**src/rtl/mfm_field_decoder.sv**
```systemverilog
// mfm_field_decoder
//   Byte-level MFM sector field decoder. Locks onto runs of three A1 sync
//   bytes, classifies the following address mark, parses ID fields (C/H/R/N)
//   and forwards data-field payload bytes, checking each field against an
//   embedded CRC-16 CCITT (poly 0x1021, init 0xFFFF, MSB first).
//
// Ports
//   clk, reset      clock, synchronous active-high reset
//   byte_valid      strobe qualifying byte_data / sync_mark
//   byte_data       assembled byte, MSB first
//   sync_mark       byte is an A1 with missing clock
//   abort           loss of lock / index, forces HUNT
//   id_valid        pulse: ID field complete; id_crc_ok/size_error valid
//   id_cyl/head/sector/size  latched C, H, R, N
//   data_valid/data_byte/data_last  payload byte stream
//   data_deleted    high for a whole F8 (deleted) data field
//   data_done       pulse after the data CRC bytes; data_crc_ok valid
//   orphan_dam      pulse: data mark with no accepted ID open
//   busy            decoder is not in HUNT
module mfm_field_decoder #(
    parameter int MAX_SIZE_CODE = 3,
    parameter int DAM_WINDOW    = 43
) (
    input  logic       clk,
    input  logic       reset,
    input  logic       byte_valid,
    input  logic [7:0] byte_data,
    input  logic       sync_mark,
    input  logic       abort,
    output logic       id_valid,
    output logic [7:0] id_cyl,
    output logic [7:0] id_head,
    output logic [7:0] id_sector,
    output logic [7:0] id_size,
    output logic       id_crc_ok,
    output logic       data_valid,
    output logic [7:0] data_byte,
    output logic       data_last,
    output logic       data_deleted,
    output logic       data_done,
    output logic       data_crc_ok,
    output logic       size_error,
    output logic       orphan_dam,
    output logic       busy
);

    localparam int         WIN_W     = $clog2(DAM_WINDOW + 1);
    localparam logic [15:0] CRC_INIT = 16'hFFFF;
    localparam logic [15:0] CRC_A1X3 = 16'hCDB4;
    localparam logic [7:0]  SYNC_BYTE = 8'hA1;
    localparam logic [7:0]  MARK_ID   = 8'hFE;
    localparam logic [7:0]  MARK_DATA = 8'hFB;
    localparam logic [7:0]  MARK_DEL  = 8'hF8;

    typedef enum logic [2:0] {HUNT, SYNC, ID, ID_CRC, DATA, DATA_CRC} state_t;

    state_t            state, ns;
    logic [15:0]       crc, crc_d;
    logic [1:0]        a_cnt, a_cnt_d;
    logic [1:0]        idx, idx_d;
    logic [10:0]       data_rem;
    logic [WIN_W-1:0]  win_cnt;
    logic              id_open;

    logic ev_fe, ev_dam, ev_orphan, ev_id_done, ev_data, ev_data_done, ev_drop;

    // One byte through the CCITT polynomial, MSB first.
    function automatic logic [15:0] crc16_byte(input logic [15:0] c, input logic [7:0] b);
        logic [15:0] r;
        r = c;
        for (int i = 7; i >= 0; i--) begin
            if (r[15] ^ b[i]) r = {r[14:0], 1'b0} ^ 16'h1021;
            else              r = {r[14:0], 1'b0};
        end
        return r;
    endfunction

    assign busy = (state != HUNT);

    always_ff @(posedge clk) begin
        if (reset) state <= HUNT;
        else       state <= ns;
    end

    always_comb begin
        ns           = state;
        crc_d        = crc;
        a_cnt_d      = a_cnt;
        idx_d        = idx;
        ev_fe        = 1'b0;
        ev_dam       = 1'b0;
        ev_orphan    = 1'b0;
        ev_id_done   = 1'b0;
        ev_data      = 1'b0;
        ev_data_done = 1'b0;
        ev_drop      = 1'b0;
        if (abort) begin
            ns      = HUNT;
            ev_drop = 1'b1;
        end else if (byte_valid) begin
            if (sync_mark) begin
                if (state == SYNC) begin
                    // Once three A1s are counted, further A1s restart the run so
                    // the CRC always covers exactly the last three.
                    if (a_cnt == 2'd3) begin
                        crc_d = CRC_A1X3;
                    end else begin
                        crc_d   = crc16_byte(crc, SYNC_BYTE);
                        a_cnt_d = a_cnt + 2'd1;
                    end
                end else begin
                    // A1 anywhere else starts a fresh sync run, abandoning any field.
                    crc_d   = crc16_byte(CRC_INIT, SYNC_BYTE);
                    a_cnt_d = 2'd1;
                    ns      = SYNC;
                    ev_drop = (state != HUNT);
                end
            end else begin
                case (state)
                    HUNT: ;
                    SYNC: begin
                        crc_d = crc16_byte(crc, byte_data);
                        idx_d = 2'd0;
                        ns    = HUNT;
                        if (a_cnt == 2'd3) begin
                            if (byte_data == MARK_ID) begin
                                ns    = ID;
                                ev_fe = 1'b1;
                            end else if (byte_data == MARK_DATA || byte_data == MARK_DEL) begin
                                if (id_open) begin
                                    ns     = DATA;
                                    ev_dam = 1'b1;
                                end else begin
                                    ev_orphan = 1'b1;
                                end
                            end
                        end
                    end
                    ID: begin
                        crc_d = crc16_byte(crc, byte_data);
                        idx_d = idx + 2'd1;
                        if (idx == 2'd3) begin
                            ns    = ID_CRC;
                            idx_d = 2'd0;
                        end
                    end
                    ID_CRC: begin
                        crc_d = crc16_byte(crc, byte_data);
                        idx_d = idx + 2'd1;
                        if (idx == 2'd1) begin
                            ns         = HUNT;
                            ev_id_done = 1'b1;
                        end
                    end
                    DATA: begin
                        crc_d   = crc16_byte(crc, byte_data);
                        ev_data = 1'b1;
                        if (data_rem == 11'd0) begin
                            ns    = DATA_CRC;
                            idx_d = 2'd0;
                        end
                    end
                    DATA_CRC: begin
                        crc_d = crc16_byte(crc, byte_data);
                        idx_d = idx + 2'd1;
                        if (idx == 2'd1) begin
                            ns           = HUNT;
                            ev_data_done = 1'b1;
                        end
                    end
                    default: ns = HUNT;
                endcase
            end
        end
    end

    // ---- byte stage -> registered outputs ----
    always_ff @(posedge clk) begin
        if (reset) begin
            crc          <= CRC_INIT;
            a_cnt        <= 2'd0;
            idx          <= 2'd0;
            data_rem     <= 11'd0;
            win_cnt      <= '0;
            id_open      <= 1'b0;
            id_valid     <= 1'b0;
            id_cyl       <= 8'd0;
            id_head      <= 8'd0;
            id_sector    <= 8'd0;
            id_size      <= 8'd0;
            id_crc_ok    <= 1'b0;
            size_error   <= 1'b0;
            data_valid   <= 1'b0;
            data_byte    <= 8'd0;
            data_last    <= 1'b0;
            data_deleted <= 1'b0;
            data_done    <= 1'b0;
            data_crc_ok  <= 1'b0;
            orphan_dam   <= 1'b0;
        end else begin
            crc        <= crc_d;
            a_cnt      <= a_cnt_d;
            idx        <= idx_d;
            id_valid   <= 1'b0;
            size_error <= 1'b0;
            data_valid <= 1'b0;
            data_last  <= 1'b0;
            data_done  <= 1'b0;
            orphan_dam <= ev_orphan;

            if (!abort && byte_valid && !sync_mark && state == ID) begin
                case (idx)
                    2'd0:    id_cyl    <= byte_data;
                    2'd1:    id_head   <= byte_data;
                    2'd2:    id_sector <= byte_data;
                    default: id_size   <= byte_data;
                endcase
            end

            if (ev_id_done) begin
                id_valid   <= 1'b1;
                id_crc_ok  <= (crc_d == 16'h0000);
                size_error <= (id_size > 8'(MAX_SIZE_CODE));
            end

            // Window of bytes after a good ID during which a data mark is accepted.
            if (abort || ev_fe || ev_dam) begin
                id_open <= 1'b0;
                win_cnt <= '0;
            end else if (ev_id_done) begin
                if (crc_d == 16'h0000 && id_size <= 8'(MAX_SIZE_CODE)) begin
                    id_open <= 1'b1;
                    win_cnt <= WIN_W'(DAM_WINDOW);
                end
            end else if (byte_valid && id_open && (state == HUNT || state == SYNC)) begin
                if (win_cnt <= WIN_W'(1)) begin
                    id_open <= 1'b0;
                    win_cnt <= '0;
                end else begin
                    win_cnt <= win_cnt - WIN_W'(1);
                end
            end

            // Remaining-byte counter is loaded with length-1 so zero marks the last byte.
            if (ev_dam) begin
                data_rem <= (11'd128 << id_size[1:0]) - 11'd1;
            end else if (ev_data) begin
                data_rem <= data_rem - 11'd1;
            end

            if (ev_data) begin
                data_valid <= 1'b1;
                data_byte  <= byte_data;
                data_last  <= (data_rem == 11'd0);
            end

            // Deleted flag stays up through the data_done cycle, then drops.
            if (ev_dam) begin
                data_deleted <= (byte_data == MARK_DEL);
            end else if (ev_drop || data_done) begin
                data_deleted <= 1'b0;
            end

            if (ev_data_done) begin
                data_done   <= 1'b1;
                data_crc_ok <= (crc_d == 16'h0000);
            end
        end
    end

endmodule

```
**config.mk**
```make
export PLATFORM = ihp-sg13g2
export DESIGN_NAME = mfm_field_decoder
export DESIGN_NICKNAME = d
export VERILOG_FILES = /design/src/rtl/mfm_field_decoder.sv
export SDC_FILE = /design/constraint.sdc
export NUM_CORES = 1
export LEC_CHECK = 0
export BUFFER_PORTS_ARGS = -buffer_cell sg13g2_buf_1
export CAP_MARGIN = 15
export CELL_PAD_IN_SITES_DETAIL_PLACEMENT = 1
export CELL_PAD_IN_SITES_GLOBAL_PLACEMENT = 2
export CORE_MARGIN = 25
export CORE_UTILIZATION = 40
export CTS_CLUSTER_DIAMETER = 200
export DETAILED_ROUTE_END_ITERATION = 12
export PLACE_DENSITY = 0.82
export SKIP_LAST_GASP = 1
export SYNTH_ARGS = -nofsm -noshare
export SYNTH_HDL_FRONTEND = slang
export SYNTH_SLANG_ARGS = --single-unit
```
**constraint.sdc**
```tcl
create_clock -name clk -period 3.35 [get_ports clk]
set_input_delay 0.5025 -clock clk [delete_from_list [all_inputs] [get_ports clk]]
set_output_delay 0.5025 -clock clk [all_outputs]
set_load 0.1 [all_outputs]
```
==> results of run 1 <==
## registers in the layout (all words and copies together), names as in the netlist
register	count
id_head	8
data_last	1
id_crc_ok	1
data_valid	1
id_cyl	8
orphan_dam	1
id_sector	8
idx	2
id_open	1
state	3
data_deleted	1
size_error	1
data_rem	11
data_crc_ok	1
win_cnt	6
id_size	8
crc	16
a_cnt	2
data_byte	8
id_valid	1
data_done	1
## layout make-up
| cell class | count | area, sq um | share of cell area [%] |
|---|---|---|---|
| Clock buffer | 17 | 749 | 6.82 |
| Timing Repair Buffer | 93 | 675 | 6.14 |
| Clock inverter | 6 | 32.7 | 0.297 |
| Sequential cell | 90 | 4410 | 40.1 |
| Multi-Input combinational cell | 454 | 4380 | 39.8 |
| Inverter | 17 | 92.5 | 0.842 |
| Tie cell | 90 | 653 | 5.94 |
## cell usage in the layout (no fill, tap or decap), drive strengths merged, types with 9 or more instances in the layout
cell	instances
o21ai	27
nand3	16
dfrbpq	90
inv	23
xnor2	38
nand2	118
or2	10
nor3	22
nor4	10
nor2	32
nand2b	15
nand4	13
buf	110
nor2b	11
a221oi	9
a22oi	11
a21oi	72
and2	17
tiehi	90
## power by group through the flow
| stage | Combinational, mW | Clock, mW | Sequential [mW] |
|---|---|---|---|
| detailed placement | 0.137 | 0 | 1.47 |
| global route | 0.158 | 1.12 | 1.45 |
| CTS | 0.139 | 1.09 | 1.45 |
| global placement | 0.137 | 0 | 1.47 |
| floorplan | 0.107 | 0 | 1.46 |
| finish | 0.142 | 1.07 | 1.45 |
## worst max-delay path, cell delays in order (launching register included)
cell and delay, ns:
dfrbpq_1 0.22, buf_1 0.20, nor3_2 0.09, inv_1 0.10
nand3_1 0.28, and2_1 0.18, buf_1 0.14, a221oi_1 0.28
nand3b_1 0.14, or4_1 0.24, o21ai_1 0.20, a21o_1 0.15
## through the flow
step | power [mW] | area, sq um | setup slack (ns) | std cells
2_1_floorplan | 1.57 | 9930 | 1.38 | 697
3_3_place_gp | 1.60 | 10200 | 0.901 | 744
3_5_place_dp | 1.60 | 10200 | 0.796 | 744
4_1_cts | 2.68 | 11000 | 1.04 | 767
5_1_grt | 2.74 | 11000 | 0.847 | 767
6_report | 2.66 | 11000 | 1.02 | 767
## worst max path at each step
stage / start / to / slack, ns / depth (start not counted)
floorplan: byte_valid / win_cnt[1]$_SDFFE_PP0P_ / 1.38 / 11
global placement: abort / win_cnt[1]$_SDFFE_PP0P_ / 0.90 / 11
detailed placement: abort / id_crc_ok$_SDFFE_PP0P_ / 0.80 / 11
CTS: state[1]$_SDFFE_PP0P_ / id_crc_ok$_SDFFE_PP0P_ / 1.04 / 11
global route: state[1]$_SDFFE_PP0P_ / win_cnt[5]$_SDFFE_PP0P_ / 0.85 / 11
finish: state[1]$_SDFFE_PP0P_ / win_cnt[1]$_SDFFE_PP0P_ / 1.02 / 11
## per-layer routing
| layer | vias to the layer above | GRT usage, % | wire length, um |
|---|---|---|---|
| Metal1 | 2353 | - | - |
| Metal2 | 2127 | 17.8 | 11700 |
| Metal3 | 49 | 12.0 | 10100 |
| Metal4 | 0 | 0 | 316 |
| Metal5 | - | 0 | 0 |
## cells by family (layout without fill, tap and decap cells)
| kind of cell | count (synthesis) | count (layout) | share of synthesized area [%] |
|---|---|---|---|
| other cells | 1 | 90 | 0.0782 |
| mux | 2 | 2 | 0.391 |
| compound gates | 122 | 122 | 12.8 |
| xor+xnor | 46 | 46 | 7.19 |
| flops | 90 | 90 | 47.5 |
| simple gates | 284 | 284 | 26.8 |
| buf+inv | 63 | 133 | 5.30 |
==> key figures, run 1 <==
CTS
  • CTS resizes: 0
  • Clk Tree Root Cell: buf_8
  • CTS tree: done
  • Cts hold-fix bufs: 0
  • Post-CTS Setup Bufs: 0
  • Clock Latency Late Sink: 0.30 ns
  • Htree depth: 4
  • CTS Buf Count: 17
  • Worst-path clk slew: 0.03 ns
  • Clk sink count: 90
  • Clock buffer depth: 2

Die
  • I/O pin total: 63
  • Initial core utilization: 41.5%
  • Rows: 39
  • TAP cells: 0
  • Total Die Area: 41000 sq um
  • Die X: 202 um
  • Die Y: 202 um
  • Core area: 22400 sq um

Setup path
  • WS Path Type: flop to flop
  • CP Max Fanout: 8
  • Startpoint type of the worst setup path: flop
  • Required @ worst endpoint: 3.54 ns
  • Reg2reg start: state[1]$_SDFFE_PP0P_
  • Reg2Reg Depth: 11
  • Worst Path Arrival: 2.52 ns
  • Worst r2r dst: win_cnt[1]$_SDFFE_PP0P_
  • Worst Setup End Kind: flop
  • Worst R2R Setup Slack: 1.02 ns

STA
  • Hold Fails Final Rpt: 0
  • Worst-Margin Slew: 0.554 ns
  • Tmin final: 2.33 ns
  • Final setup vio count: 0
  • TNS Setup: 0 ns
  • Clock Skews: 0.00625 ns
  • Final Cycle Share: 69.5%
  • Slew Viols, Final: 0
  • Hold slack: 0.295 ns
  • Worst slew margin: 77.9%
  • FMAX: 429 MHz
  • Max-fanout violation count: 1
  • RSZ-0062 raised after global routing: false

Finish
  • Area delta synth->final: 18.3%
  • Final core occ: 49.1%
  • Fin nets: 776
  • Layout cell share with drive strength beyond 1: 3.26%
  • Fill cell count: 1571
  • Ant diodes: 0

Drt
  • DRC Markers: 0
  • DR WL/cell: 28.9 um
  • Post-route ant nets: 0
  • Total Wirelength: 22100 um
  • Iteration-0 DRC Markers: 224
  • Routed vias: 4529
  • Drt first pass iters: 4
  • Vias per std cell: 5.90

GRT
  • GRT Total Usage: 7.30%
  • Gr ovfl total: 0
  • Largest net degree at the start of global routing: 17
  • Vias in the first global route: 4867
  • First-pass GRT wire length: 34500 um
  • Initial antenna violation count: 0

Logic synthesis
  • Cell with the most instances after synthesis: nand2_1
  • Biggest area consumer among synthesized cells: dfrbpq_1
  • Primary FF master, synth: dfrbpq_1
  • Syn Std Cell Area: 9290 sq um
  • Syn Area/Cell: 15.3 sq um
  • Seq/Total Area, Yosys: 47.5%
  • Share of the synthesized area in the top cell type: 47.5%
  • Ys Warns: 1
  • Synth Instances: 608
  • Yosys reg bits: 90
  • Ranking of synthesized cells by area: dfrbpq_1 47%, nand2_1 9.2%, a21oi_1 7.0%
  • Top post-synthesis cells by count: 118 x nand2_1, 90 x dfrbpq_1, 72 x a21oi_1
  • Post-synthesis cell type count: 34

Power
  • Comb power frac: 5.3%
  • Switching share of power: 17.0%
  • Power Dens Cells: 242 nW/um^2
  • Sequential power share: 54.6%
  • Sw Pwr: 0.453 mW
  • VDD IR max: 0.00412 V
  • Clock power frac: 40.1%
  • P_int: 2.21 mW
  • Leak: 685 nW

Placement
  • # port buffers: 62
  • RD Place Congestion: 0.534
  • DPL Wire Length: 17500 um

Status
  • Run status: finished with violations
  • Failing checks: fanout limit

Min path
  • Hold-critical path depth: 2
  • Hold/Removal Path Class: flop to flop
  • Min-Delay Endpoint: id_sector[1]$_SDFFE_PP0P_
  • Min-delay src: id_sector[1]$_SDFFE_PP0P_

Flow run
  • Max-Cap Viols: 0
No activity file was read; power rests on OpenSTA's default activity.
==> inputs of run 2 (changes only) <==
--- a/config.mk
+++ b/config.mk
@@ -10,10 +10,10 @@
 export CELL_PAD_IN_SITES_DETAIL_PLACEMENT = 1
 export CELL_PAD_IN_SITES_GLOBAL_PLACEMENT = 2
 export CORE_MARGIN = 25
-export CORE_UTILIZATION = 40
+export CORE_UTILIZATION = 35
 export CTS_CLUSTER_DIAMETER = 200
 export DETAILED_ROUTE_END_ITERATION = 12
-export PLACE_DENSITY = 0.82
+export PLACE_DENSITY = 0.75
 export SKIP_LAST_GASP = 1
 export SYNTH_ARGS = -nofsm -noshare
 export SYNTH_HDL_FRONTEND = slang
==> constraint.sdc (replaced) <==
create_clock -name clk -period 1.9 [get_ports clk]
set_input_delay 0.285 -clock clk [delete_from_list [all_inputs] [get_ports clk]]
set_output_delay 0.285 -clock clk [all_outputs]
set_load 0.1 [all_outputs]
==> key figures, run 2 (synthesis gave the netlist of run 1 again) <==
Status
  • Run status: finished with violations
  • Failing checks: fanout limit

Setup path
  • WS Path Type: flop to flop
  • CP Max Fanout: 7
  • Crit-path cells: nor3_2, buf_1, nor4_2, buf_8, buf_1, a221oi_1, nand4_1, or3_1, buf_1, or4_1, nand3_1
  • Worst R2R Setup Slack: 0.10 ns
  • Worst path top cell family by delay: simple AND/OR/NAND/NOR gates
  • Crit-path slowest cell: a221oi_1
  • Required @ worst endpoint: 2.08 ns
  • Worst Setup End Kind: flop
  • Reg2Reg Depth: 11
  • Startpoint type of the worst setup path: flop
  • Stages on worst setup path: 11
  • Cell repeated most along the worst path: buf_1
  • Max incr delay on CP: 0.25 ns
  • Crit path to: win_cnt[3]$_SDFFE_PP0P_
  • Reg2reg start: state[2]$_SDFFE_PP0P_
  • Critical path buffers and inverters: 4
  • Worst r2r dst: win_cnt[3]$_SDFFE_PP0P_
  • Worst Path Arrival: 1.98 ns
  • Critical Path Source: state[2]$_SDFFE_PP0P_

Drt
  • Post-route ant nets: 0
  • Routed vias: 4770
  • Drt first pass iters: 4
  • Iteration-0 DRC Markers: 228
  • DR WL/cell: 28.3 um
  • Vias per std cell: 5.68
  • Total Wirelength: 23700 um
  • DRC Markers: 0

STA
  • FMAX: 556 MHz
  • Tmin final: 1.80 ns
  • Clock Skews: 0.00406 ns
  • Final worst setup slack: 0.102 ns
  • Final Cycle Share: 94.6%
  • Final setup vio count: 0
  • Worst slew margin: 82.3%
  • Hold Fails Final Rpt: 0
  • Slew Viols, Final: 0
  • Max-fanout violation count: 1
  • RSZ-0062 raised after global routing: true
  • Worst-Margin Slew: 0.443 ns

CTS
  • Htree depth: 4
  • CTS tree: done
  • Clk Tree Root Cell: buf_8
  • Clk sink count: 90
  • CTS Buf Count: 17
  • Cts hold-fix bufs: 0
  • Clock Latency Late Sink: 0.30 ns
  • Worst-path clk slew: 0.03 ns
  • Clock buffer depth: 2

Placement
  • Inst Count DP: 808
  • Pre-CTS setup slack: -0.121 ns
  • DPL Wire Length: 19300 um
  • # port buffers: 62
  • RD Place Congestion: 0.518

Power
  • Total power: 4.75 mW
  • Sw Pwr: 0.822 mW
  • Clock power frac: 39.9%
  • VDD IR max: 0.00643 V
  • Leak: 854 nW
  • Power Dens Cells: 410 nW/um^2
  • P_int: 3.92 mW
  • Sequential power share: 53.9%
  • Comb power frac: 6.3%
  • Switching share of power: 17.3%

Finish
  • Area delta synth->final: 24.6%
  • Fin nets: 849
  • Reg with most FFs: crc
  • Number of flip-flops in the largest register: 16
  • Layout cell share with drive strength beyond 1: 4.29%
  • Most frequent cells in the layout: 160 x buf_1, 118 x nand2_1, 90 x tiehi, 88 x dfrbpq_1, 72 x a21oi_1
  • Register area: 4410 sq um
  • Top Registers: crc: 16 flops, data_rem: 11 flops
  • Commonest non-fill, non-tap cell in the layout: buf_1
  • Ant diodes: 0
  • Post-Layout Cell Count: 840
  • Multi-input logic area: 4400 sq um
  • Fill cell count: 1879

Die
  • Die Y: 213 um
  • I/O pin total: 63
  • Initial core utilization: 36.1%
  • Rows: 42
  • Die X: 213 um
  • Total Die Area: 45300 sq um
  • Core area: 25800 sq um
  • TAP cells: 0

GRT
  • Initial antenna violation count: 0
  • Gr ovfl total: 0
  • Vias in the first global route: 5150
  • GRT Total Usage: 7.21%
  • Largest net degree at the start of global routing: 17
  • First-pass GRT wire length: 36600 um

Min path
  • Hold/Removal Path Class: primary input to flop

Flow run
  • Max-Cap Viols: 0
-- run 2: changes by cell type in the layout (fill, tap and decap cells not counted) --
cell      before  now
buf_1         93  160
buf_2          0    5
dfrbpq_1      90   88
dfrbpq_2       0    2
nor4_1         8    6
nor4_2         2    4
buf_8          1    2
inv_1         23   22
inv_2          0    1
-- run 2: cell type report --
class,count,share of cell area [%]
tie cells,90,5.64
multi-input cells,454,38.0
inverters,17,0.815
flip-flops and latches,90,38.1
repair buffers,166,10.6
clock inverters,6,0.282
clock buffers,17,6.48
-- run 2: how the worst min path moves through the flow --
stage | from | endpoint | slack [ns] | cells past startpoint
CTS | reset | data_rem[3]$_SDFFE_PP0P_ | 0.20 | 2
global route | reset | data_rem[6]$_SDFFE_PP0P_ | 0.21 | 2
detailed placement | a_cnt[1]$_SDFFE_PP0P_ | a_cnt[1]$_SDFFE_PP0P_ | 0.29 | 2
finish | reset | data_rem[3]$_SDFFE_PP0P_ | 0.22 | 2
floorplan | id_open$_SDFFE_PP0P_ | orphan_dam$_SDFF_PP0_ | 0.27 | 1
global placement | id_sector[1]$_SDFFE_PP0P_ | id_sector[1]$_SDFFE_PP0P_ | 0.28 | 2
-- run 2: layer usage --
layer	vias up	global-route usage, %	wire length, um
Metal1	2512	-	-
Metal2	2165	18.3	12600
Metal3	93	11.1	10300
Metal4	0	0.271	880
Metal5	-	0	0
-- run 2: power by group through the flow --
stage,Sequential (mW),Clock [mW],Combinational (mW)
2_1_floorplan,2.57,0,0.189
3_3_place_gp,2.58,0,0.278
3_5_place_dp,2.58,0,0.282
4_1_cts,2.56,1.93,0.284
5_1_grt,2.56,2.01,0.329
6_report,2.56,1.89,0.297
-- run 2: through the flow --
stage / cell area [sq um] / TNS, ns / hold WS (ns) / util (%)
5_1_grt: 11600 / -0.0514 / 0.215 / 44.9
2_1_floorplan: 9930 / 0 / 0.266 / -
6_report: 11600 / 0 / 0.221 / 44.9
4_1_cts: 11500 / 0 / 0.198 / 44.6
3_3_place_gp: 10700 / -0.135 / 0.285 / 41.5
3_5_place_dp: 10700 / -0.614 / 0.289 / 41.5
-- run 2: timing repair --
item | 4_1_cts | 5_1_grt
endpoints found under the setup margin | 1 | 10
setup buffers | 1 | 8
gates resized for setup | 0 | 4
pin swaps | 1 | 9
==> inputs of run 3 (changes only) <==
--- a/config.mk
+++ b/config.mk
@@ -9,6 +9,7 @@
 export CAP_MARGIN = 15
 export CELL_PAD_IN_SITES_DETAIL_PLACEMENT = 1
 export CELL_PAD_IN_SITES_GLOBAL_PLACEMENT = 2
+export CORE_ASPECT_RATIO = 1.2
 export CORE_MARGIN = 25
 export CORE_UTILIZATION = 35
 export CTS_CLUSTER_DIAMETER = 200
==> constraint.sdc (replaced) <==
create_clock -name clk -period 1.9 [get_ports clk]
set_input_delay 0.38 -clock clk [delete_from_list [all_inputs] [get_ports clk]]
set_output_delay 0.38 -clock clk [all_outputs]
set_load 0.1 [all_outputs]
==> key figures, run 3 (synthesis gave the netlist of run 1 again) <==
STA
  • RSZ-0062 raised after global routing: true
  • Worst slew margin: 81.8%
  • Worst-Margin Slew: 0.455 ns
  • Final setup vio count: 0
  • TNS Setup: 0 ns
  • Hold Fails Final Rpt: 0
  • Max-fanout violation count: 1
  • Tmin final: 1.79 ns
  • Final worst setup slack: 0.108 ns
  • Clock Skews: 0.00547 ns
  • Slew Viols, Final: 0
  • FMAX: 558 MHz
  • Final Cycle Share: 94.3%

Placement
  • RD Place Congestion: 0.493
  • Inst Count DP: 833
  • # port buffers: 62
  • DPL Wire Length: 19100 um
  • Post-DP Area: 10900 sq um
  • Pre-CTS setup slack: -0.185 ns

Finish
  • Number of flip-flops in the largest register: 16
  • Area delta synth->final: 26.7%
  • Ant diodes: 0
  • Reg with most FFs: crc
  • Fin nets: 873
  • Commonest non-fill, non-tap cell in the layout: buf_1
  • Most frequent cells in the layout: 172 x buf_1, 118 x nand2_1, 90 x tiehi, 89 x dfrbpq_1, 72 x a21oi_1
  • Top Registers: crc: 16 flops, data_rem: 11 flops
  • Post-Layout Cell Count: 864
  • Layout cell share with drive strength beyond 1: 5.32%
  • Cell area after layout: 11800 sq um

Die
  • Rows: 46
  • I/O pin total: 63
  • Core area: 25700 sq um
  • TAP cells: 0
  • Initial core utilization: 36.1%
  • Die X: 199 um
  • Die Y: 228 um
  • Total Die Area: 45400 sq um

Power
  • VDD IR max: 0.00872 V
  • Total power: 4.76 mW
  • Power Dens Cells: 405 nW/um^2
  • Leak: 839 nW

Drt
  • Total Wirelength: 23800 um
  • Metal4 Wirelength: 773 um
  • DR WL/cell: 27.6 um
  • DRC Markers: 0
  • Iteration-0 DRC Markers: 251
  • Drt first pass iters: 4
  • Metal2 wire length: 13900 um
  • Metal3 wire length: 9190 um
  • Routed vias: 4880
  • Post-route ant nets: 0
  • Vias per std cell: 5.65

Setup path
  • Worst Path Arrival: 1.96 ns
  • CP Max Fanout: 6
  • Critical Path Source: crc[14]$_SDFF_PP1_
  • WS Path Type: flop to flop
  • Crit-path cells: xnor2_1, buf_1, xnor2_1, a21oi_1, a221oi_1, buf_1, nand2_1, nor4_1, nand3_1, a21oi_1
  • Required @ worst endpoint: 2.07 ns
  • Max incr delay on CP: 0.30 ns
  • Reg2reg start: crc[14]$_SDFF_PP1_
  • Crit-path slowest cell: dfrbpq_1
  • Startpoint type of the worst setup path: flop
  • Worst Setup End Kind: flop

CTS
  • Htree depth: 4
  • CTS Buf Count: 17
  • Worst-path clk slew: 0.03 ns
  • Clk Tree Root Cell: buf_8
  • Clk sink count: 90
  • CTS tree: done
  • Clock Latency Late Sink: 0.30 ns
  • Clock buffer depth: 2

Flow run
  • Max-Cap Viols: 0

GRT
  • Gr ovfl total: 0
  • GRT Total Usage: 7.10%
  • Largest net degree at the start of global routing: 17
  • First-pass GRT wire length: 36200 um
  • Initial antenna violation count: 0
  • Vias in the first global route: 5101

Status
  • Run status: finished with violations
  • Failing checks: fanout limit

Min path
  • Hold/Removal Path Class: flop to flop
  • Min-delay src: id_sector[1]$_SDFFE_PP0P_
-- run 3: changes by cell type in the layout (fill, tap and decap cells not counted), sizes merged --
cell | before | now
buf | 183 | 207
-- run 3: cell type report --
| class | instances | area [sq um] |
|---|---|---|
| Clock buffer | 17 | 749 |
| Tie cell | 90 | 653 |
| Inverter | 17 | 94.3 |
| Timing Repair Buffer | 190 | 1440 |
| Sequential cell | 90 | 4410 |
| Fill cell | 1867 | 13900 |
| Multi-Input combinational cell | 454 | 4380 |
| Clock inverter | 6 | 32.7 |
-- run 3: timing repair --
item	4_1_cts	5_1_grt
pin swaps	1	8
setup buffers	2	6
gates resized for setup	0	4
hold buffers	0	0
cloned	0	0
endpoints found under the setup margin	1	9
-- run 3: path summary, 6_finish.rpt --
| path | end | slack (ns) | cells past startpoint |
|---|---|---|---|
| max | data_crc_ok$_SDFFE_PP0P_ | 0.11 | 10 |
| min | id_sector[1]$_SDFFE_PP0P_ | 0.30 | 2 |
| max reg2reg | data_crc_ok$_SDFFE_PP0P_ | 0.11 | 10 |
| min reg2reg | id_sector[1]$_SDFFE_PP0P_ | 0.30 | 2 |
-- run 3: through the flow --
step	hold slack (ns)	utilization, %
after floorplan	0.266	-
after global placement	0.282	42.4
after detailed placement	0.288	42.4
after CTS	0.297	45.5
after global routing	0.309	45.8
final	0.295	45.8
-- run 3: routing by layer --
layer,GRT usage [%],share of wire (%)
Metal2,19.7,58
Metal3,9.81,39
Metal4,0,3.2
Metal5,0,0
-- run 3: power breakdown --
| group | internal [mW] | switching [mW] |
|---|---|---|
| sequential | 2.55 | 0.0137 |
| clock | 1.27 | 0.624 |
| combinational | 0.119 | 0.188 |
-- run 3: critical path, delay by kind of cell, from the launching register on --
| kind | cells | cell delay [ns] |
|---|---|---|
| xor gates and xnor gates | 2 | 0.27 |
| buffers and inverters | 2 | 0.28 |
| and+or+nand+nor | 3 | 0.47 |
| DFF | 1 | 0.30 |
| AOI/OAI and AO/OA | 3 | 0.36 |
